### config.mk
export PLATFORM = asap7
export DESIGN_NAME = bin_to_bcd_seq
export DESIGN_NICKNAME = d
export VERILOG_FILES = /design/src/rtl/bin_to_bcd_pkg.sv /design/src/rtl/bcd_digit_adj.sv /design/src/rtl/bin_to_bcd_seq.sv
export SDC_FILE = /design/constraint.sdc
export NUM_CORES = 1
export LEC_CHECK = 0
export BUFFER_PORTS_ARGS = -buffer_cell BUFx4_ASAP7_75t_R
export CORE_MARGIN = 0.75
export CORE_UTILIZATION = 52
export CORNER = BC
export CTS_CLUSTER_DIAMETER = 5
export DETAILED_ROUTE_END_ITERATION = 7
export GPL_ROUTABILITY_DRIVEN = 1
export HOLD_SLACK_MARGIN = 3.0
export MAX_ROUTING_LAYER = M5
export PLACE_DENSITY = 0.83
export SLEW_MARGIN = 20
export SYNTH_ARGS = -nofsm -noshare
export SYNTH_HDL_FRONTEND = slang
export SYNTH_SLANG_ARGS = --single-unit
### constraint.sdc
# times in ps, capacitances in fF
create_clock -name clk -period 155 [get_ports clk]
set_input_delay 31 -clock clk [delete_from_list [all_inputs] [get_ports clk]]
set_output_delay 31 -clock clk [all_outputs]
set_load 5 [all_outputs]
### src/rtl/bin_to_bcd_pkg.sv
// Shared types and sizing helpers for the sequential binary-to-BCD converter.
package bin_to_bcd_pkg;

  typedef enum logic [1:0] {
    IDLE,
    SHIFT,
    DONE
  } bcd_state_t;

  // ceil(width * log10(2)), with log10(2) approximated as 0.30103.
  function automatic int unsigned digits_needed(input int unsigned width);
    int unsigned scaled;
    int unsigned d;
    scaled = width * 30103;
    d = 0;
    for (int unsigned i = 0; i <= width; i++) begin
      if (d * 100000 < scaled) d = d + 1;
    end
    return d;
  endfunction

  function automatic int unsigned cnt_width(input int unsigned width);
    return $clog2(width + 1);
  endfunction

  localparam int unsigned DEF_WIDTH  = 6;
  localparam int unsigned DEF_DIGITS = 2;
  localparam int unsigned DEF_CNT_W  = $clog2(DEF_WIDTH + 1);

endpackage

### src/rtl/bcd_digit_adj.sv
// Double-dabble digit correction: add 3 to a BCD digit that is 5 or more.
module bcd_digit_adj
  import bin_to_bcd_pkg::*;
(
  input  logic [3:0] d_i,
  output logic [3:0] d_o
);

  always_comb begin
    d_o = d_i;
    if (d_i >= 4'd5) d_o = d_i + 4'd3;
  end

endmodule

### src/rtl/bin_to_bcd_seq.sv
// Iterative binary-to-BCD converter (shift-and-add-3), one operand bit per
// clock, with start/valid handshake, sticky overflow and held result.
module bin_to_bcd_seq
  import bin_to_bcd_pkg::*;
#(
  parameter int unsigned WIDTH  = DEF_WIDTH,
  parameter int unsigned DIGITS = DEF_DIGITS
) (
  input  logic                  clk,
  input  logic                  reset,
  input  logic                  start,
  input  logic [WIDTH-1:0]      binary,
  output logic                  busy,
  output logic                  valid,
  output logic [4*DIGITS-1:0]   bcd,
  output logic                  overflow
);

  localparam int unsigned CW = cnt_width(WIDTH);
  localparam logic [CW-1:0] CNT_INIT = CW'(WIDTH);
  localparam logic [CW-1:0] CNT_LAST = CW'(1);

  bcd_state_t          state_q;
  logic [CW-1:0]       cnt_q;
  logic [WIDTH-1:0]    opnd_q, opnd_d;
  logic [4*DIGITS-1:0] dig_q, dig_adj, dig_d;
  logic [4*DIGITS-1:0] bcd_q;
  logic                sticky_q, sticky_d;
  logic                ovf_bit;
  logic                busy_q, valid_q, overflow_q;

  for (genvar g = 0; g < DIGITS; g++) begin : g_adj
    bcd_digit_adj u_adj (
      .d_i (dig_q[4*g +: 4]),
      .d_o (dig_adj[4*g +: 4])
    );
  end

  // The bit leaving the top digit is the one that cannot be represented.
  always_comb begin
    ovf_bit  = 1'b0;
    dig_d    = '0;
    opnd_d   = '0;
    {ovf_bit, dig_d, opnd_d} = {dig_adj, opnd_q, 1'b0};
    sticky_d = sticky_q | ovf_bit;
  end

  always_ff @(posedge clk) begin
    if (reset) begin
      state_q    <= IDLE;
      cnt_q      <= '0;
      opnd_q     <= '0;
      dig_q      <= '0;
      sticky_q   <= 1'b0;
      bcd_q      <= '0;
      overflow_q <= 1'b0;
      busy_q     <= 1'b0;
      valid_q    <= 1'b0;
    end else begin
      case (state_q)
        IDLE, DONE: begin
          valid_q <= 1'b0;
          if (start) begin
            state_q  <= SHIFT;
            busy_q   <= 1'b1;
            opnd_q   <= binary;
            dig_q    <= '0;
            cnt_q    <= CNT_INIT;
            sticky_q <= 1'b0;
          end else begin
            state_q <= IDLE;
          end
        end
        SHIFT: begin
          dig_q    <= dig_d;
          opnd_q   <= opnd_d;
          sticky_q <= sticky_d;
          cnt_q    <= cnt_q - CW'(1);
          if (cnt_q == CNT_LAST) begin
            state_q    <= DONE;
            busy_q     <= 1'b0;
            valid_q    <= 1'b1;
            bcd_q      <= dig_d;
            overflow_q <= sticky_d;
          end
        end
        default: begin
          state_q <= IDLE;
          busy_q  <= 1'b0;
          valid_q <= 1'b0;
        end
      endcase
    end
  end

  assign busy     = busy_q;
  assign valid    = valid_q;
  assign bcd      = bcd_q;
  assign overflow = overflow_q;

endmodule

### asap7_excerpts/config.mk
# Some lines of asap7/config.mk
# A value set with ?= is a default, which the design's own settings replace.
export DONT_USE_CELLS          = *x1p*_ASAP7* *xp*_ASAP7*
export DONT_USE_CELLS          += SDF* ICG*
export IO_PLACER_H             ?= M4
export IO_PLACER_V             ?= M5
export PLACE_DENSITY ?= 0.60
export MIN_ROUTING_LAYER       ?= M2
export MIN_CLK_ROUTING_LAYER   ?= M4
export MAX_ROUTING_LAYER       ?= M7
### asap7_excerpts/tech.lef
# Some lines of asap7/lef/asap7_tech_1x_201209.lef
LAYER M2
  TYPE ROUTING ;
  DIRECTION HORIZONTAL ;
  WIDTH 0.018 ;
  PITCH 0.045 0.036 ;
END M2
LAYER M3
  TYPE ROUTING ;
  DIRECTION VERTICAL ;
  PITCH 0.036 ;
  WIDTH 0.018 ;
END M3
LAYER M4
  TYPE ROUTING ;
  DIRECTION HORIZONTAL ;
  PITCH 0.048 ;
  WIDTH 0.024 ;
END M4
LAYER M5
  TYPE ROUTING ;
  DIRECTION VERTICAL ;
  PITCH 0.048 ;
  WIDTH 0.024 ;
END M5
LAYER M6
  TYPE ROUTING ;
  DIRECTION HORIZONTAL ;
  PITCH 0.064 ;
  WIDTH 0.032 ;
END M6
LAYER M7
  TYPE ROUTING ;
  DIRECTION VERTICAL ;
  PITCH 0.064 ;
  WIDTH 0.032 ;
  TYPE ROUTING ;
  DIRECTION VERTICAL ;
END M7
# Some lines of asap7/lef/asap7sc7p5t_28_R_1x_220121a.lef
SITE asap7sc7p5t
  CLASS CORE ;
  SIZE 0.054 BY 0.270 ;
END asap7sc7p5t
### asap7_excerpts/setRC.tcl
# Some lines of asap7/setRC.tcl
# Resistance in kohm and capacitance in fF, per um of wire. Final timing uses extracted values instead.
set_layer_rc -layer M2 -resistance 4.62311E-02 -capacitance 1.84542E-01
set_layer_rc -layer M3 -resistance 3.63251E-02 -capacitance 1.53955E-01
set_layer_rc -layer M4 -resistance 2.03083E-02 -capacitance 1.89434E-01
set_layer_rc -layer M5 -resistance 1.93005E-02 -capacitance 1.71593E-01
set_layer_rc -layer M6 -resistance 1.18619E-02 -capacitance 1.76146E-01
set_layer_rc -layer M7 -resistance 1.25311E-02 -capacitance 1.47030E-01
set_wire_rc -signal -resistance 3.23151E-02 -capacitance 1.73323E-01
set_wire_rc -clock -resistance 5.13971E-02 -capacitance 1.44549E-01
### asap7_excerpts/cells.lib
/* Excerpt of the cell library that the flow read, with its values unchanged. It holds, for a
   selection of cell families, the type with the most total area after synthesis of the first run.
   Some cells of the worst setup path after synthesis of the first run are included. Some of that
   path's arcs have their delay table, with only the index points near the path's slews and loads.
   Where several tables fit an arc's edges, the slowest sets its delay; tables that set no delay on
   this path are left out. The other tables are samples, cut to their first index points. Units and
   nominal conditions, the same in each file, are given once. Other cells, attributes and tables are
   omitted. */
/* asap7/lib/NLDM/asap7sc7p5t_INVBUF_RVT_FF_nldm_220122.lib.gz */
library (asap7sc7p5t_INVBUF_RVT_FF_nldm_211120) {
  delay_model : table_lookup;
  capacitive_load_unit (1,ff);
  leakage_power_unit : "1pW";
  time_unit : "1ps";
  voltage_unit : "1V";
  nom_temperature : 0;
  nom_voltage : 0.77;
  operating_conditions (PVT_0P77V_0C) {
    process : 1;
    temperature : 0;
    voltage : 0.77;
  }
  lu_table_template (delay_template_7x7_x1) {
    variable_1 : input_net_transition;
    variable_2 : total_output_net_capacitance;
  }
  cell (BUFx6f_ASAP7_75t_R) {
    area : 0.1458;
    pin (Y) {
      direction : output;
      function : "A";
      timing () {
        related_pin : "A";
        timing_sense : positive_unate;
        timing_type : combinational;
        cell_fall (delay_template_7x7_x1) {
          index_1 ("5, 10, 20, 40");
          index_2 ("5.76, 11.52, 23.04");
          values ( \
            "13.293, 16.0337, 20.8956", \
            "14.9841, 17.745, 22.5971", \
            "18.0847, 20.795, 25.6444", \
            "22.59, 25.426, 30.38" \
          );
        }
      }
    }
    pin (A) {
      direction : input;
      capacitance : 1.33316;
    }
  }
  cell (INVx1_ASAP7_75t_R) {
    area : 0.04374;
    leakage_power () {
      value : 32.6162;
    }
    pin (Y) {
      direction : output;
      function : "!A";
    }
    pin (A) {
      direction : input;
      capacitance : 0.683716;
    }
  }
}
/* asap7/lib/NLDM/asap7sc7p5t_OA_RVT_FF_nldm_211120.lib.gz */
library (asap7sc7p5t_OA_RVT_FF_nldm_211120) {
  lu_table_template (delay_template_7x7_x1) {
    variable_1 : input_net_transition;
    variable_2 : total_output_net_capacitance;
  }
  cell (OA21x2_ASAP7_75t_R) {
    area : 0.10206;
    leakage_power () {
      value : 118.393;
    }
    pin (Y) {
      direction : output;
      function : "(A1 * B) + (A2 * B)";
    }
    pin (A1) {
      direction : input;
      capacitance : 0.618357;
    }
    pin (A2) {
      direction : input;
      capacitance : 0.64849;
    }
    pin (B) {
      direction : input;
      capacitance : 0.636321;
    }
  }
  cell (OAI22x1_ASAP7_75t_R) {
    area : 0.1458;
    pin (Y) {
      direction : output;
      function : "(!A1 * !A2) + (!B1 * !B2)";
      timing () {
        related_pin : "A2";
        timing_sense : negative_unate;
        timing_type : combinational;
        when : "(!A1 * B1 * !B2)";
        cell_rise (delay_template_7x7_x1) {
          index_1 ("10, 20");
          index_2 ("0.72, 1.44, 2.88");
          values ( \
            "8.87031, 10.8412, 14.685", \
            "11.1002, 13.6362, 17.8157" \
          );
        }
      }
    }
    pin (A1) {
      direction : input;
      capacitance : 1.19764;
    }
    pin (A2) {
      direction : input;
      capacitance : 1.33519;
    }
    pin (B1) {
      direction : input;
      capacitance : 1.10439;
    }
    pin (B2) {
      direction : input;
      capacitance : 1.24926;
    }
  }
}
/* asap7/lib/NLDM/asap7sc7p5t_SIMPLE_RVT_FF_nldm_211120.lib.gz */
library (asap7sc7p5t_SIMPLE_RVT_FF_nldm_250407) {
  lu_table_template (delay_template_7x7) {
    variable_1 : input_net_transition;
    variable_2 : total_output_net_capacitance;
  }
  cell (AND2x4_ASAP7_75t_R) {
    area : 0.1458;
    pin (Y) {
      direction : output;
      function : "(A * B)";
      timing () {
        related_pin : "A";
        timing_sense : positive_unate;
        timing_type : combinational;
        cell_fall (delay_template_7x7) {
          index_1 ("10, 20");
          index_2 ("2.88, 5.76");
          values ( \
            "15.9704, 18.202", \
            "19.2737, 21.5035" \
          );
        }
      }
    }
    pin (A) {
      direction : input;
      capacitance : 1.12829;
    }
    pin (B) {
      direction : input;
      capacitance : 1.0873;
    }
  }
}
/* asap7/lib/NLDM/asap7sc7p5t_SEQ_RVT_FF_nldm_220123.lib */
library (asap7sc7p5t_SEQ_RVT_FF_nldm_220123) {
  lu_table_template (delay_template_7x7) {
    variable_1 : input_net_transition;
    variable_2 : total_output_net_capacitance;
  }
  power_lut_template (passive_power_template_7x1) {
    variable_1 : input_transition_time;
  }
  cell (DFFHQNx1_ASAP7_75t_R) {
    area : 0.2916;
    leakage_power () {
      value : 150.698;
    }
    pin (QN) {
      direction : output;
      function : "IQN";
      timing () {
        related_pin : "CLK";
        timing_sense : non_unate;
        timing_type : rising_edge;
        cell_fall (delay_template_7x7) {
          index_1 ("5, 10, 20");
          index_2 ("0.72, 1.44");
          values ( \
            "32.221, 35.789", \
            "33.746, 37.3171", \
            "36.461, 40.0331" \
          );
        }
      }
    }
    pin (CLK) {
      direction : input;
      capacitance : 0.52201;
      internal_power () {
        when : "(!D * !QN)";
        fall_power (passive_power_template_7x1) {
          index_1 ("5, 10");
          values ( \
            "0.729938, 0.724046" \
          );
        }
      }
    }
    pin (D) {
      direction : input;
      capacitance : 0.62135;
    }
    ff (IQN,IQNN) {
      clocked_on : "CLK";
      next_state : "!D";
    }
  }
}
* Word-level counts from Yosys, hierarchy flattened
Cells that the tools add are included.
Storage, ports and cells: word-level logic and storage cells 44, bits of input ports 9, register bits 31, output and inout bits 11
Cells by class: bitwise operators 2, equal/unequal tests 5, reductions and logical operators 7, magnitude comparators 2, add/sub/neg operators 3, mux-type cells 16
Operators with widths (number):
- $pmux 8 s2 | 1
- $pmux 6 s2 | 1
- $add 4x2->4 const B | 2
- $ge 4x3->1 const B | 2
- $mux 4 | 2
- $mux 8 | 1
- $mux 6 | 1
- $pmux 3 s2 | 1
- $reduce_and 2->1 | 3
- $mux 1 | 4
- $ne 2x2->1 const B | 2
- $pmux 1 s2 | 2
- $pmux 2 s2 | 1
- $reduce_or 2->1 | 2
- $eq 3x1->1 const B | 1
- $mux 3 | 1
- $sub 3x1->3 const B | 1
- $eq 2x1->1 const B | 1
- $eq 2x2->1 const B | 1
- $logic_not 2->1 | 1
- $mux 2 | 1
- $reduce_bool 2->1 | 1
- $not 1->1 | 1
- $or 1x1->1 | 1

* Longest topological paths before layout
Gate-level depths: netlist of the first run.
depth after elaboration 4, mapped depth 6, depth with buffers taken out 4

* By module
A second synthesis of the first run with hierarchy kept.
Second synthesis, totals: cells, all modules 168, area total of the unflattened synthesis 21.506 µm²
Modules (own cells, without submodules):
- bin_to_bcd_seq | cells each 142, instances 1, sequential area each 9.040 µm², area each 18.939 µm²
- bcd_digit_adj | cells each 13, instances 2, sequential area each 0.000 µm², area each 1.283 µm²

* Least setup slack after synthesis of the first run
OpenSTA, ideal clock, no wires.
path type flip-flop to flip-flop, start point register state_q[0], end point register dig_q[1], arrival 135.9 ps, cell stages (with the launch flop) 7, required time 140.0 ps, clock period less this slack 151.0 ps, path buffers 2, setup time 15.0 ps, path slack 4.0 ps, cell sequence DFFHQNx1 -> BUFx6f -> AND2x4 -> AO21x1 -> BUFx6f -> OAI22x1 -> AND2x2
On the way: longest elaborated chain between the ends 4, elaborated cells on any way between the ends 8, those cells by class 3 x eq/ne; 1 x mux; 4 x reduce/logical
Ends and longest elaborated chain:
- start, declared | RTL line bin_to_bcd_seq.sv:23 | bcd_state_t state_q;
- start signal, assigned | RTL line bin_to_bcd_seq.sv:50 | state_q <= IDLE;
- start signal, assigned | RTL line bin_to_bcd_seq.sv:64 | state_q <= SHIFT;
- start signal, assigned | RTL line bin_to_bcd_seq.sv:71 | state_q <= IDLE;
- $eq 2x2->1 or $logic_not 2->1 (tied branches) | RTL line bin_to_bcd_seq.sv:60 | case (state_q)
- $reduce_or 2->1 | RTL line bin_to_bcd_seq.sv:60
- $ne 2x2->1 (no line) or $reduce_bool 2->1 (tied branches)
- $reduce_and 2->1 (no line)
- end signal, assigned | RTL line bin_to_bcd_seq.sv:75 | dig_q <= dig_d;
- end, declared | RTL line bin_to_bcd_seq.sv:26 | logic [4*DIGITS-1:0] dig_q, dig_adj, dig_d;
Several ways; a longest one is shown, not always the timed one. A chain may end at the register's enable or synchronous reset.

* Worst setup path in the final report of the first run
start point register state_q[0], end point register bcd_q[4], in the netlist bcd[4]
On the way: longest elaborated chain between the ends 2
Ends and longest elaborated chain:
- $eq 2x1->1 | RTL line bin_to_bcd_seq.sv:60
- $reduce_and 2->1 (no line)
- end signal, assigned | RTL line bin_to_bcd_seq.sv:83 | bcd_q <= dig_d;
- end, declared | RTL line bin_to_bcd_seq.sv:27 | logic [4*DIGITS-1:0] bcd_q;
Every way passes these cells.

* Cells and area after synthesis of the first run, for the excerpt's cell types
Instances and area:
- DFFHQNx1 | number 31, total area 9.040 µm²
- OA21x2 | number 12, total area 1.225 µm²
- INVx1 | number 25, total area 1.094 µm²
- OAI22x1 | number 6, total area 0.875 µm²
- BUFx6f | number 3, total area 0.437 µm²
- AND2x4 | number 1, total area 0.146 µm²
- other types (22) | number 85, total area 8.879 µm²
- all cells | number 163, total area 21.695 µm²

* Cell delays on the worst setup path before layout of the first run
OpenSTA, ideal clock, no wires.
Start of the path: path type flip-flop to flip-flop, clock arrival at the launching flip-flop 0.0 ps
Arc by arc:
- DFFHQNx1 | timing arc CLK to QN, edge in and out rise to fall, input transition 0.0 ps, load capacitance 1.33 fF, arc delay 33.7 ps, arrival at the output 33.7 ps
- BUFx6f | timing arc A to Y, edge in and out fall to fall, input transition 16.7 ps, load capacitance 9.18 fF, arc delay 18.7 ps, arrival at the output 52.4 ps
- AND2x4 | timing arc A to Y, edge in and out fall to fall, input transition 11.4 ps, load capacitance 4.54 fF, arc delay 17.7 ps, arrival at the output 70.1 ps
- AO21x1 | timing arc B to Y, edge in and out fall to fall, input transition 9.2 ps, load capacitance 2.53 fF, arc delay 21.0 ps, arrival at the output 91.1 ps
- BUFx6f | timing arc A to Y, edge in and out fall to fall, input transition 15.7 ps, load capacitance 10.50 fF, arc delay 19.0 ps, arrival at the output 110.0 ps
- OAI22x1 | timing arc A2 to Y, edge in and out fall to rise, input transition 12.5 ps, load capacitance 0.58 fF, arc delay 9.0 ps, arrival at the output 119.1 ps
- AND2x2 | timing arc B to Y, edge in and out rise to rise, input transition 18.6 ps, load capacitance 0.62 fF, arc delay 16.9 ps, arrival at the output 135.9 ps
End of the path: arrival 135.9 ps, required time 140.0 ps, path slack 4.0 ps

==> flow_summary.yaml, run 1 <==
placement:
  dp_hpwl_um: 308
  routabilityCongestion: 0.577
  portBuffers: 19
  place_area_um2: 26.3
synth:
  ys.flop_type: "DFFHQNx1"
  ys_seq_area_frac: 0.417
  synth_top_area_cell: "DFFHQNx1"
  synth_area_um2: 21.7
  synth_nets: 172
  synth.area.top_cells: "DFFHQNx1, OA21x2, INVx1"
  syn_inst: 163
  async_flop_share: 0
  postSynthAreaPerCell_um2: 0.133
  synth_top_area_share: 0.417
  yosys_warnings: 1
  ys_types: 28
  synth_seq_cells: 31
layout:
  layout_common_cells: "DFFHQNx1, INVx1, BUFx3, BUFx4, OA21x2"
  area_delta_synth_final_pct: 27.4
  diodes: 0
  fin_nets: 218
  fillerInstances: 211
  layout_commonest_cell: "DFFHQNx1"
  drive_above_1_share: 0.448
  fin_area_um2: 27.6
floorplanning:
  coreArea_um2: 39.9
  core.rowCount: 23
  num_io_pins: 20
  die_h_um: 7.96
  initial_utilization: 0.544
  die_w_um: 7.96
  dieArea_um2: 63.3
worst_setup_path:
  worstPathRequired_ps: 185
  worst-path-max-fanout: 11
  max_stage_delay_ps: 48
  arrival_ps: 183
  path_cells: "BUFx6f > INVx6 > AND5x2 > AND2x4 > AO21x1"
  path_class: "flip-flop to flip-flop"
  crit_path_end_kind: "flip-flop"
  cp_slowest_cell: "DFFHQNx1"
  critPathLaunchType: "flip-flop"
flow_run:
  cap_violations: 0
timing:
  maxSlewHeadroom: 0.842
  finalSetupViolCount: 0
  rsz0062_at_grt: "yes"
  hold_viol: 0
  fmax_ghz: 6.56
  slew_violations: 0
  fin_crit_sh: 0.984
  fin_hold_ws_ps: 7.60
  skew_ps: 3.29
  fin_tns_setup_ps: 0
  finalCriticalPeriod_ps: 153
  worst_slew_pin_slew_ps: 50.5
drt:
  drc: 0
  drtAntennaViolNets: 0
  vias: 1579
  avgRoutedWirePerCell_um: 1.54
  drt_iter0_drc: 5
  vias_per_cell: 6.17
  totalWireLength_um: 395
  first_pass_iters: 4
pwr:
  p_sw_frac: 0.267
  finalPower_w: 0.000662
  power_frac_clock: 0.323
  comb_power_share: 0.184
  leakagePower_nw: 18.2
  ir_worst_vdd_uv: 7610
  p_per_area_mw_per_mm2: 23900
  seq_power_share: 0.493
  switchingPower_w: 0.000177
  p_int_w: 0.000485
global_route:
  use_m4: 0.0227
  track_usage: 0.115
  grt_pass1_wl_um: 680
  m2_usage: 0.170
  grtUsagem3: 0.202
  grt_overflow_total: 0
  gr-max-usage-layer: "M3"
  grt_pass1_vias: 1590
  grt_max_degree: 12
cts:
  cts_hold_buf: 0
  cts_tree: "built"
  path_clk_slew_ps: 23
  clock_sinks: 31
  cts-buffers-inserted: 5
  clk_latency_ps: 37
  cts-root-buf: "BUFx2"
  htreeDepth: 2
  clock_path_buffers: 2
hold_path:
  hp-class: "primary input to flip-flop"
outcome:
  outcome: "completed"
==> worst paths after layout <==
path / to / depth (start not counted) / start / slack (ps)
max: bcd[4]$_SDFFE_PP0P_ / 5 / state_q[0]$_SDFFE_PP0P_ / 2
min: busy$_SDFFE_PP0P_ / 2 / reset / 8
max reg2reg: bcd[4]$_SDFFE_PP0P_ / 5 / state_q[0]$_SDFFE_PP0P_ / 2
min reg2reg: bcd[7]$_SDFFE_PP0P_ / 1 / bcd[7]$_SDFFE_PP0P_ / 41
==> logic make-up (layout without fill, tap and decap cells) <==
| group | count (synthesis) | after routing | synth area share |
|---|---|---|---|
| DFF | 31 | 31 | 0.417 |
| buffers and inverters | 34 | 81 | 0.0941 |
| AOI/OAI and AO/OA | 52 | 52 | 0.280 |
| and+or+nand+nor | 44 | 44 | 0.195 |
| xor gates and xnor gates | 2 | 2 | 0.0148 |
==> state kept, by name (all words and copies together) (netlist names), 2 cells and up <==
signal / count
cnt_q: 3
dig_q: 8
opnd_q: 6
bcd: 8
state_q: 2
==> worst max-delay path: cells and delay by family, from the launching register on <==
| kind | cells | cell delay, ps |
|---|---|---|
| buf+inv | 2 | 25 |
| simple gates | 2 | 56 |
| flops | 1 | 48 |
| compound gates | 1 | 13 |
==> stage by stage <==
stage / setup WS, ps / utilization / cells
final: 2.49 / 0.692 / 256
after global routing: -2.16 / 0.692 / 256
after CTS: 2.53 / 0.681 / 252
after detailed placement: -5.61 / 0.660 / 244
after global placement: -2.26 / 0.660 / 244
after floorplan: 4.05 / - / 163
==> layout make-up <==
cell class,instances,area [um^2],share of cell area
clock buffers,7,0.714,0.0259
clock inverters,1,0.0729,0.00264
inverters,27,1.27,0.0459
multi-input cells,98,10.8,0.390
flip-flops and latches,31,9.04,0.327
well taps,46,1.34,0.0485
repair buffers,46,4.42,0.160
==> cells in the mapped netlist (2+ instances only) <==
| library cell | n |
|---|---|
| OR2x2 | 2 |
| OA21x2 | 12 |
| OAI22x1 | 6 |
| AO32x1 | 6 |
| DFFHQNx1 | 31 |
| BUFx6f | 3 |
| AND3x1 | 6 |
| NAND2x1 | 12 |
| AND2x2 | 8 |
| XNOR2x2 | 2 |
| INVx1 | 25 |
| AO21x1 | 11 |
| AOI21x1 | 2 |
| OA211x2 | 8 |
| BUFx2 | 3 |
| OR3x1 | 3 |
| NOR2x1 | 8 |
| AOI211x1 | 5 |
==> power groups by stage <==
| stage | logic, W | clock network (W) | registers [W] |
|---|---|---|---|
| after CTS | 0.000116 | 0.000214 | 0.000327 |
| after floorplan | 0.0000792 | 0 | 0.000338 |
| after detailed placement | 0.000115 | 0 | 0.000339 |
| after global placement | 0.000113 | 0 | 0.000338 |
| after global routing | 0.000127 | 0.000224 | 0.000327 |
| final | 0.000121 | 0.000214 | 0.000326 |
==> layer usage <==
metal / wire length, um / share of wire
M7: 0 / 0
M6: 0 / 0
M5: 14 / 0.035
M4: 23 / 0.058
M3: 210 / 0.53
M2: 147 / 0.37
==> repair_timing <==
action	4_1_cts	5_1_grt
setup buffers	0	4
pin swaps	2	2
gates cloned	0	0
gates resized for setup	2	3
endpoints found under the setup margin	5	9
Note: power is estimated with default switching activity, not from simulation.
==> inputs of run 2 (changes only) <==
PLACE_DENSITY = 0.75   (was 0.83)
==> flow_summary.yaml, run 2 (same netlist as run 1, synthesis figures left out) <==
drt:
  route.m4.wl_um: 28
  avgRoutedWirePerCell_um: 1.61
  drtAntennaViolNets: 0
  vias_per_cell: 6.30
  vias: 1600
  first_pass_iters: 2
  totalWireLength_um: 408
  wl_m3_um: 217
  m2_length_um: 149
  drt_iter0_drc: 46
  drc: 0
layout:
  final_core_util: 0.687
  drive_above_1_share: 0.433
  multi_input_area_um2: 10.7
  layout_common_cells: "DFFHQNx1, INVx1, BUFx3, BUFx4"
  fin_area_um2: 27.4
  diodes: 0
  area_delta_synth_final_pct: 26.3
  fin_nets: 216
  fillerInstances: 205
  layout_commonest_cell: "DFFHQNx1"
  regArea_um2: 9.05
global_route:
  grt_overflow_total: 0
  track_usage: 0.119
  grt_pass1_vias: 1520
  grt_pass1_wl_um: 683
  grt_max_degree: 13
worst_setup_path:
  max_stage_delay_ps: 45
  cp_slowest_cell: "DFFHQNx1"
  crit_buf_inv: 2
  path_cells: "BUFx6f > INVx6 > AND5x2 > AND2x2 > AO21x1"
  arrival_ps: 182
  path_delay_family: "simple AND/OR/NAND/NOR gates"
  worst-path-max-fanout: 10
  path_class: "flip-flop to flip-flop"
  critPathLaunchType: "flip-flop"
  crit_path_end_kind: "flip-flop"
  worstPathRequired_ps: 186
cts:
  path_clk_slew_ps: 23
  clock_path_buffers: 2
  cts_tree: "built"
  htreeDepth: 2
  clock_sinks: 31
  cts-root-buf: "BUFx2"
  cts-buffers-inserted: 5
  clk_latency_ps: 38
pwr:
  leakagePower_nw: 18.1
  p_per_area_mw_per_mm2: 24100
  ir_worst_vdd_uv: 7310
  finalPower_w: 0.000662
placement:
  routabilityCongestion: 0.554
  place_area_um2: 26.3
  dp_hpwl_um: 311
  portBuffers: 19
  post-place-ws_ps: -7.72
outcome:
  outcome: "completed"
timing:
  hold_viol: 0
  skew_ps: 3.00
  rsz0062_at_grt: "yes"
  fin_ws_ps: 4.17
  fin_crit_sh: 0.973
  worst_slew_pin_slew_ps: 49.1
  maxSlewHeadroom: 0.847
  slew_violations: 0
  finalSetupViolCount: 0
  finalCriticalPeriod_ps: 151
  fin_tns_setup_ps: 0
  fmax_ghz: 6.63
floorplanning:
  dieArea_um2: 63.3
  num_io_pins: 20
  core.rowCount: 23
  coreArea_um2: 39.9
  die_h_um: 7.96
  die_w_um: 7.96
  initial_utilization: 0.544
flow_run:
  cap_violations: 0
hold_path:
  hp-class: "primary input to flip-flop"
run 2: path summary, 6_finish.rpt:
check | startpoint | endpoint | slack (ps) | depth (start not counted)
max | state_q[0]$_SDFFE_PP0P_ | bcd[4]$_SDFFE_PP0P_ | 4 | 5
min | reset | bcd[2]$_SDFFE_PP0P_ | 8 | 2
max reg2reg | state_q[0]$_SDFFE_PP0P_ | bcd[4]$_SDFFE_PP0P_ | 4 | 5
min reg2reg | opnd_q[5]$_SDFFE_PP0P_ | dig_q[0]$_SDFFE_PP0P_ | 40 | 1
run 2: repair_timing:
item / in CTS / in global routing
hold buffers: 0 / 0
gates resized for setup: 1 / 2
setup buffers: 0 / 2
endpoints found under the setup margin: 11 / 13
pin swaps: 1 / 1
run 2: layout make-up:
| class | instances | share of cell area |
|---|---|---|
| sequential | 31 | 0.330 |
| inverter | 27 | 0.0463 |
| tap | 46 | 0.0489 |
| timing repair buffer | 44 | 0.155 |
| multi-input combinational | 98 | 0.391 |
| clock inverter | 1 | 0.00266 |
| clock buffer | 7 | 0.0261 |
run 2: layer usage:
layer	track usage	vias up	share of wire
M1	-	645	-
M2	0.183	874	0.37
M3	0.193	60	0.53
M4	0.0351	21	0.069
M5	0.0334	0	0.034
M6	-	0	0
M7	-	-	0
run 2: stage by stage:
| stage | hold slack (ps) | instances |
|---|---|---|
| final | 8.42 | 254 |
| after global placement | 40.2 | 244 |
| after CTS | 7.09 | 252 |
| after detailed placement | 40.4 | 244 |
| after global routing | 6.34 | 254 |
| after floorplan | 35.2 | 163 |
run 2: where the power goes:
| part | internal [W] | switching [W] | total [W] |
|---|---|---|---|
| Clock | 0.000106 | 0.000110 | 0.000216 |
| Combinational | 0.0000614 | 0.0000582 | 0.000120 |
| Sequential | 0.000316 | 0.0000102 | 0.000327 |
| Total | 0.000483 | 0.000179 | 0.000662 |
==> inputs of run 3 (changes only) <==
CORE_MARGIN = 1   (was 0.75)
==> flow_summary.yaml, run 3 (same netlist as run 1, synthesis figures left out) <==
placement:
  routabilityCongestion: 0.535
  dp_hpwl_um: 297
  portBuffers: 19
layout:
  multi_input_area_um2: 10.7
  area_delta_synth_final_pct: 26.1
  regArea_um2: 9.05
  layout_common_cells: "DFFHQNx1, INVx1, BUFx3, BUFx4"
  diodes: 0
  drive_above_1_share: 0.435
  layout_commonest_cell: "DFFHQNx1"
  fin_nets: 215
  fillerInstances: 204
worst_setup_path:
  path_class: "flip-flop to flip-flop"
  worstPathRequired_ps: 191
  crit_start: "state_q[0]$_SDFFE_PP0P_"
  arrival_ps: 190
  critPathLaunchType: "flip-flop"
  r2r-start: "state_q[0]$_SDFFE_PP0P_"
  crit_path_end_kind: "flip-flop"
  worst-path-max-fanout: 5
timing:
  skew_ps: 2.78
  fin_hold_ws_ps: 6.07
  hold_viol: 0
  finalCriticalPeriod_ps: 154
  worst_slew_pin_slew_ps: 50.6
  finalSetupViolCount: 0
  slew_violations: 0
  fmax_ghz: 6.51
  fin_crit_sh: 0.991
  rsz0062_at_grt: "yes"
  maxSlewHeadroom: 0.842
hold_path:
  min_from: "reset"
  hp-class: "primary input to flip-flop"
cts:
  cts_tree: "built"
  cts-buffers-inserted: 5
  clk_latency_ps: 37
  cts-root-buf: "BUFx2"
  clock_path_buffers: 2
  clock_sinks: 31
  htreeDepth: 2
  cts_hold_buf: 0
  path_clk_slew_ps: 22
flow_run:
  cap_violations: 0
pwr:
  leakagePower_nw: 17.8
  ir_worst_vdd_uv: 6110
  p_per_area_mw_per_mm2: 23100
  finalPower_w: 0.000631
drt:
  vias_per_cell: 6.15
  first_pass_iters: 2
  totalWireLength_um: 392
  drc: 0
  vias: 1557
  drt_iter0_drc: 24
  drtAntennaViolNets: 0
  avgRoutedWirePerCell_um: 1.55
global_route:
  grt_pass1_vias: 1530
  grt_pass1_wl_um: 654
  track_usage: 0.0981
  grt_max_degree: 12
  grt_overflow_total: 0
floorplanning:
  initial_utilization: 0.544
  coreArea_um2: 39.9
  num_io_pins: 20
  die_w_um: 8.46
  die_h_um: 8.46
  core.rowCount: 23
  dieArea_um2: 71.6
outcome:
  outcome: "completed"
==> run 3: critical path: stages, from the launching register on <==
cell and delay (ps):
DFFHQNx2 50, BUFx6f 18, INVx6 6, AND5x2 29
BUFx6f 17, NAND2x1 6, OA211x2 25
==> run 3: cell type report <==
class,count,share of cell area
clock buffer,8,0.0245
inverter,27,0.0464
multi-input combinational,98,0.393
sequential,31,0.331
tap,46,0.0490
timing repair buffer,43,0.156
==> run 3: power by group <==
group | switching, W | internal [W] | total [W]
logic | 0.0000571 | 0.0000602 | 0.000117
clock network | 0.000104 | 0.0000824 | 0.000186
registers | 0.0000102 | 0.000317 | 0.000327
total | 0.000171 | 0.000459 | 0.000631
==> run 3: worst paths after layout <==
kind | to | slack (ps) | cells past startpoint
worst min register to register | overflow$_SDFFE_PP0P_ | 40 | 1
worst min-delay path | busy$_SDFFE_PP0P_ | 6 | 2
worst max-delay path | bcd[1]$_SDFFE_PP0P_ | 1 | 6
worst max register to register | bcd[1]$_SDFFE_PP0P_ | 1 | 6
==> run 3: timing repair <==
item	in CTS	in global routing
resized for setup	1	4
pin swaps	2	0
setup buffers	1	3
setup endpoints to repair	16	6
==> run 3: routing by layer <==
layer | vias to the layer above | routed length, um | track usage | part of all wire
M2 | 824 | 146 | 0.148 | 0.37
M1 | 643 | - | - | -
M4 | 22 | 28 | 0.0216 | 0.071
M5 | 0 | 18 | 0.0410 | 0.046
M3 | 68 | 198 | 0.157 | 0.51
M6 | 0 | 0 | - | 0
M7 | - | 0 | - | 0
==> run 3: stage by stage <==
stage	util	setup TNS, ps	instances	cell area, um^2	setup WS, ps
5_1_grt	0.685	-4.98	253	27.4	-2.44
4_1_cts	0.673	0	250	26.8	1.75
2_1_floorplan	-	0	163	21.7	4.05
6_report	0.685	0	253	27.4	1.34
3_3_place_gp	0.652	-61.2	241	26.0	-7.93
3_5_place_dp	0.652	-77.4	241	26.0	-10.1
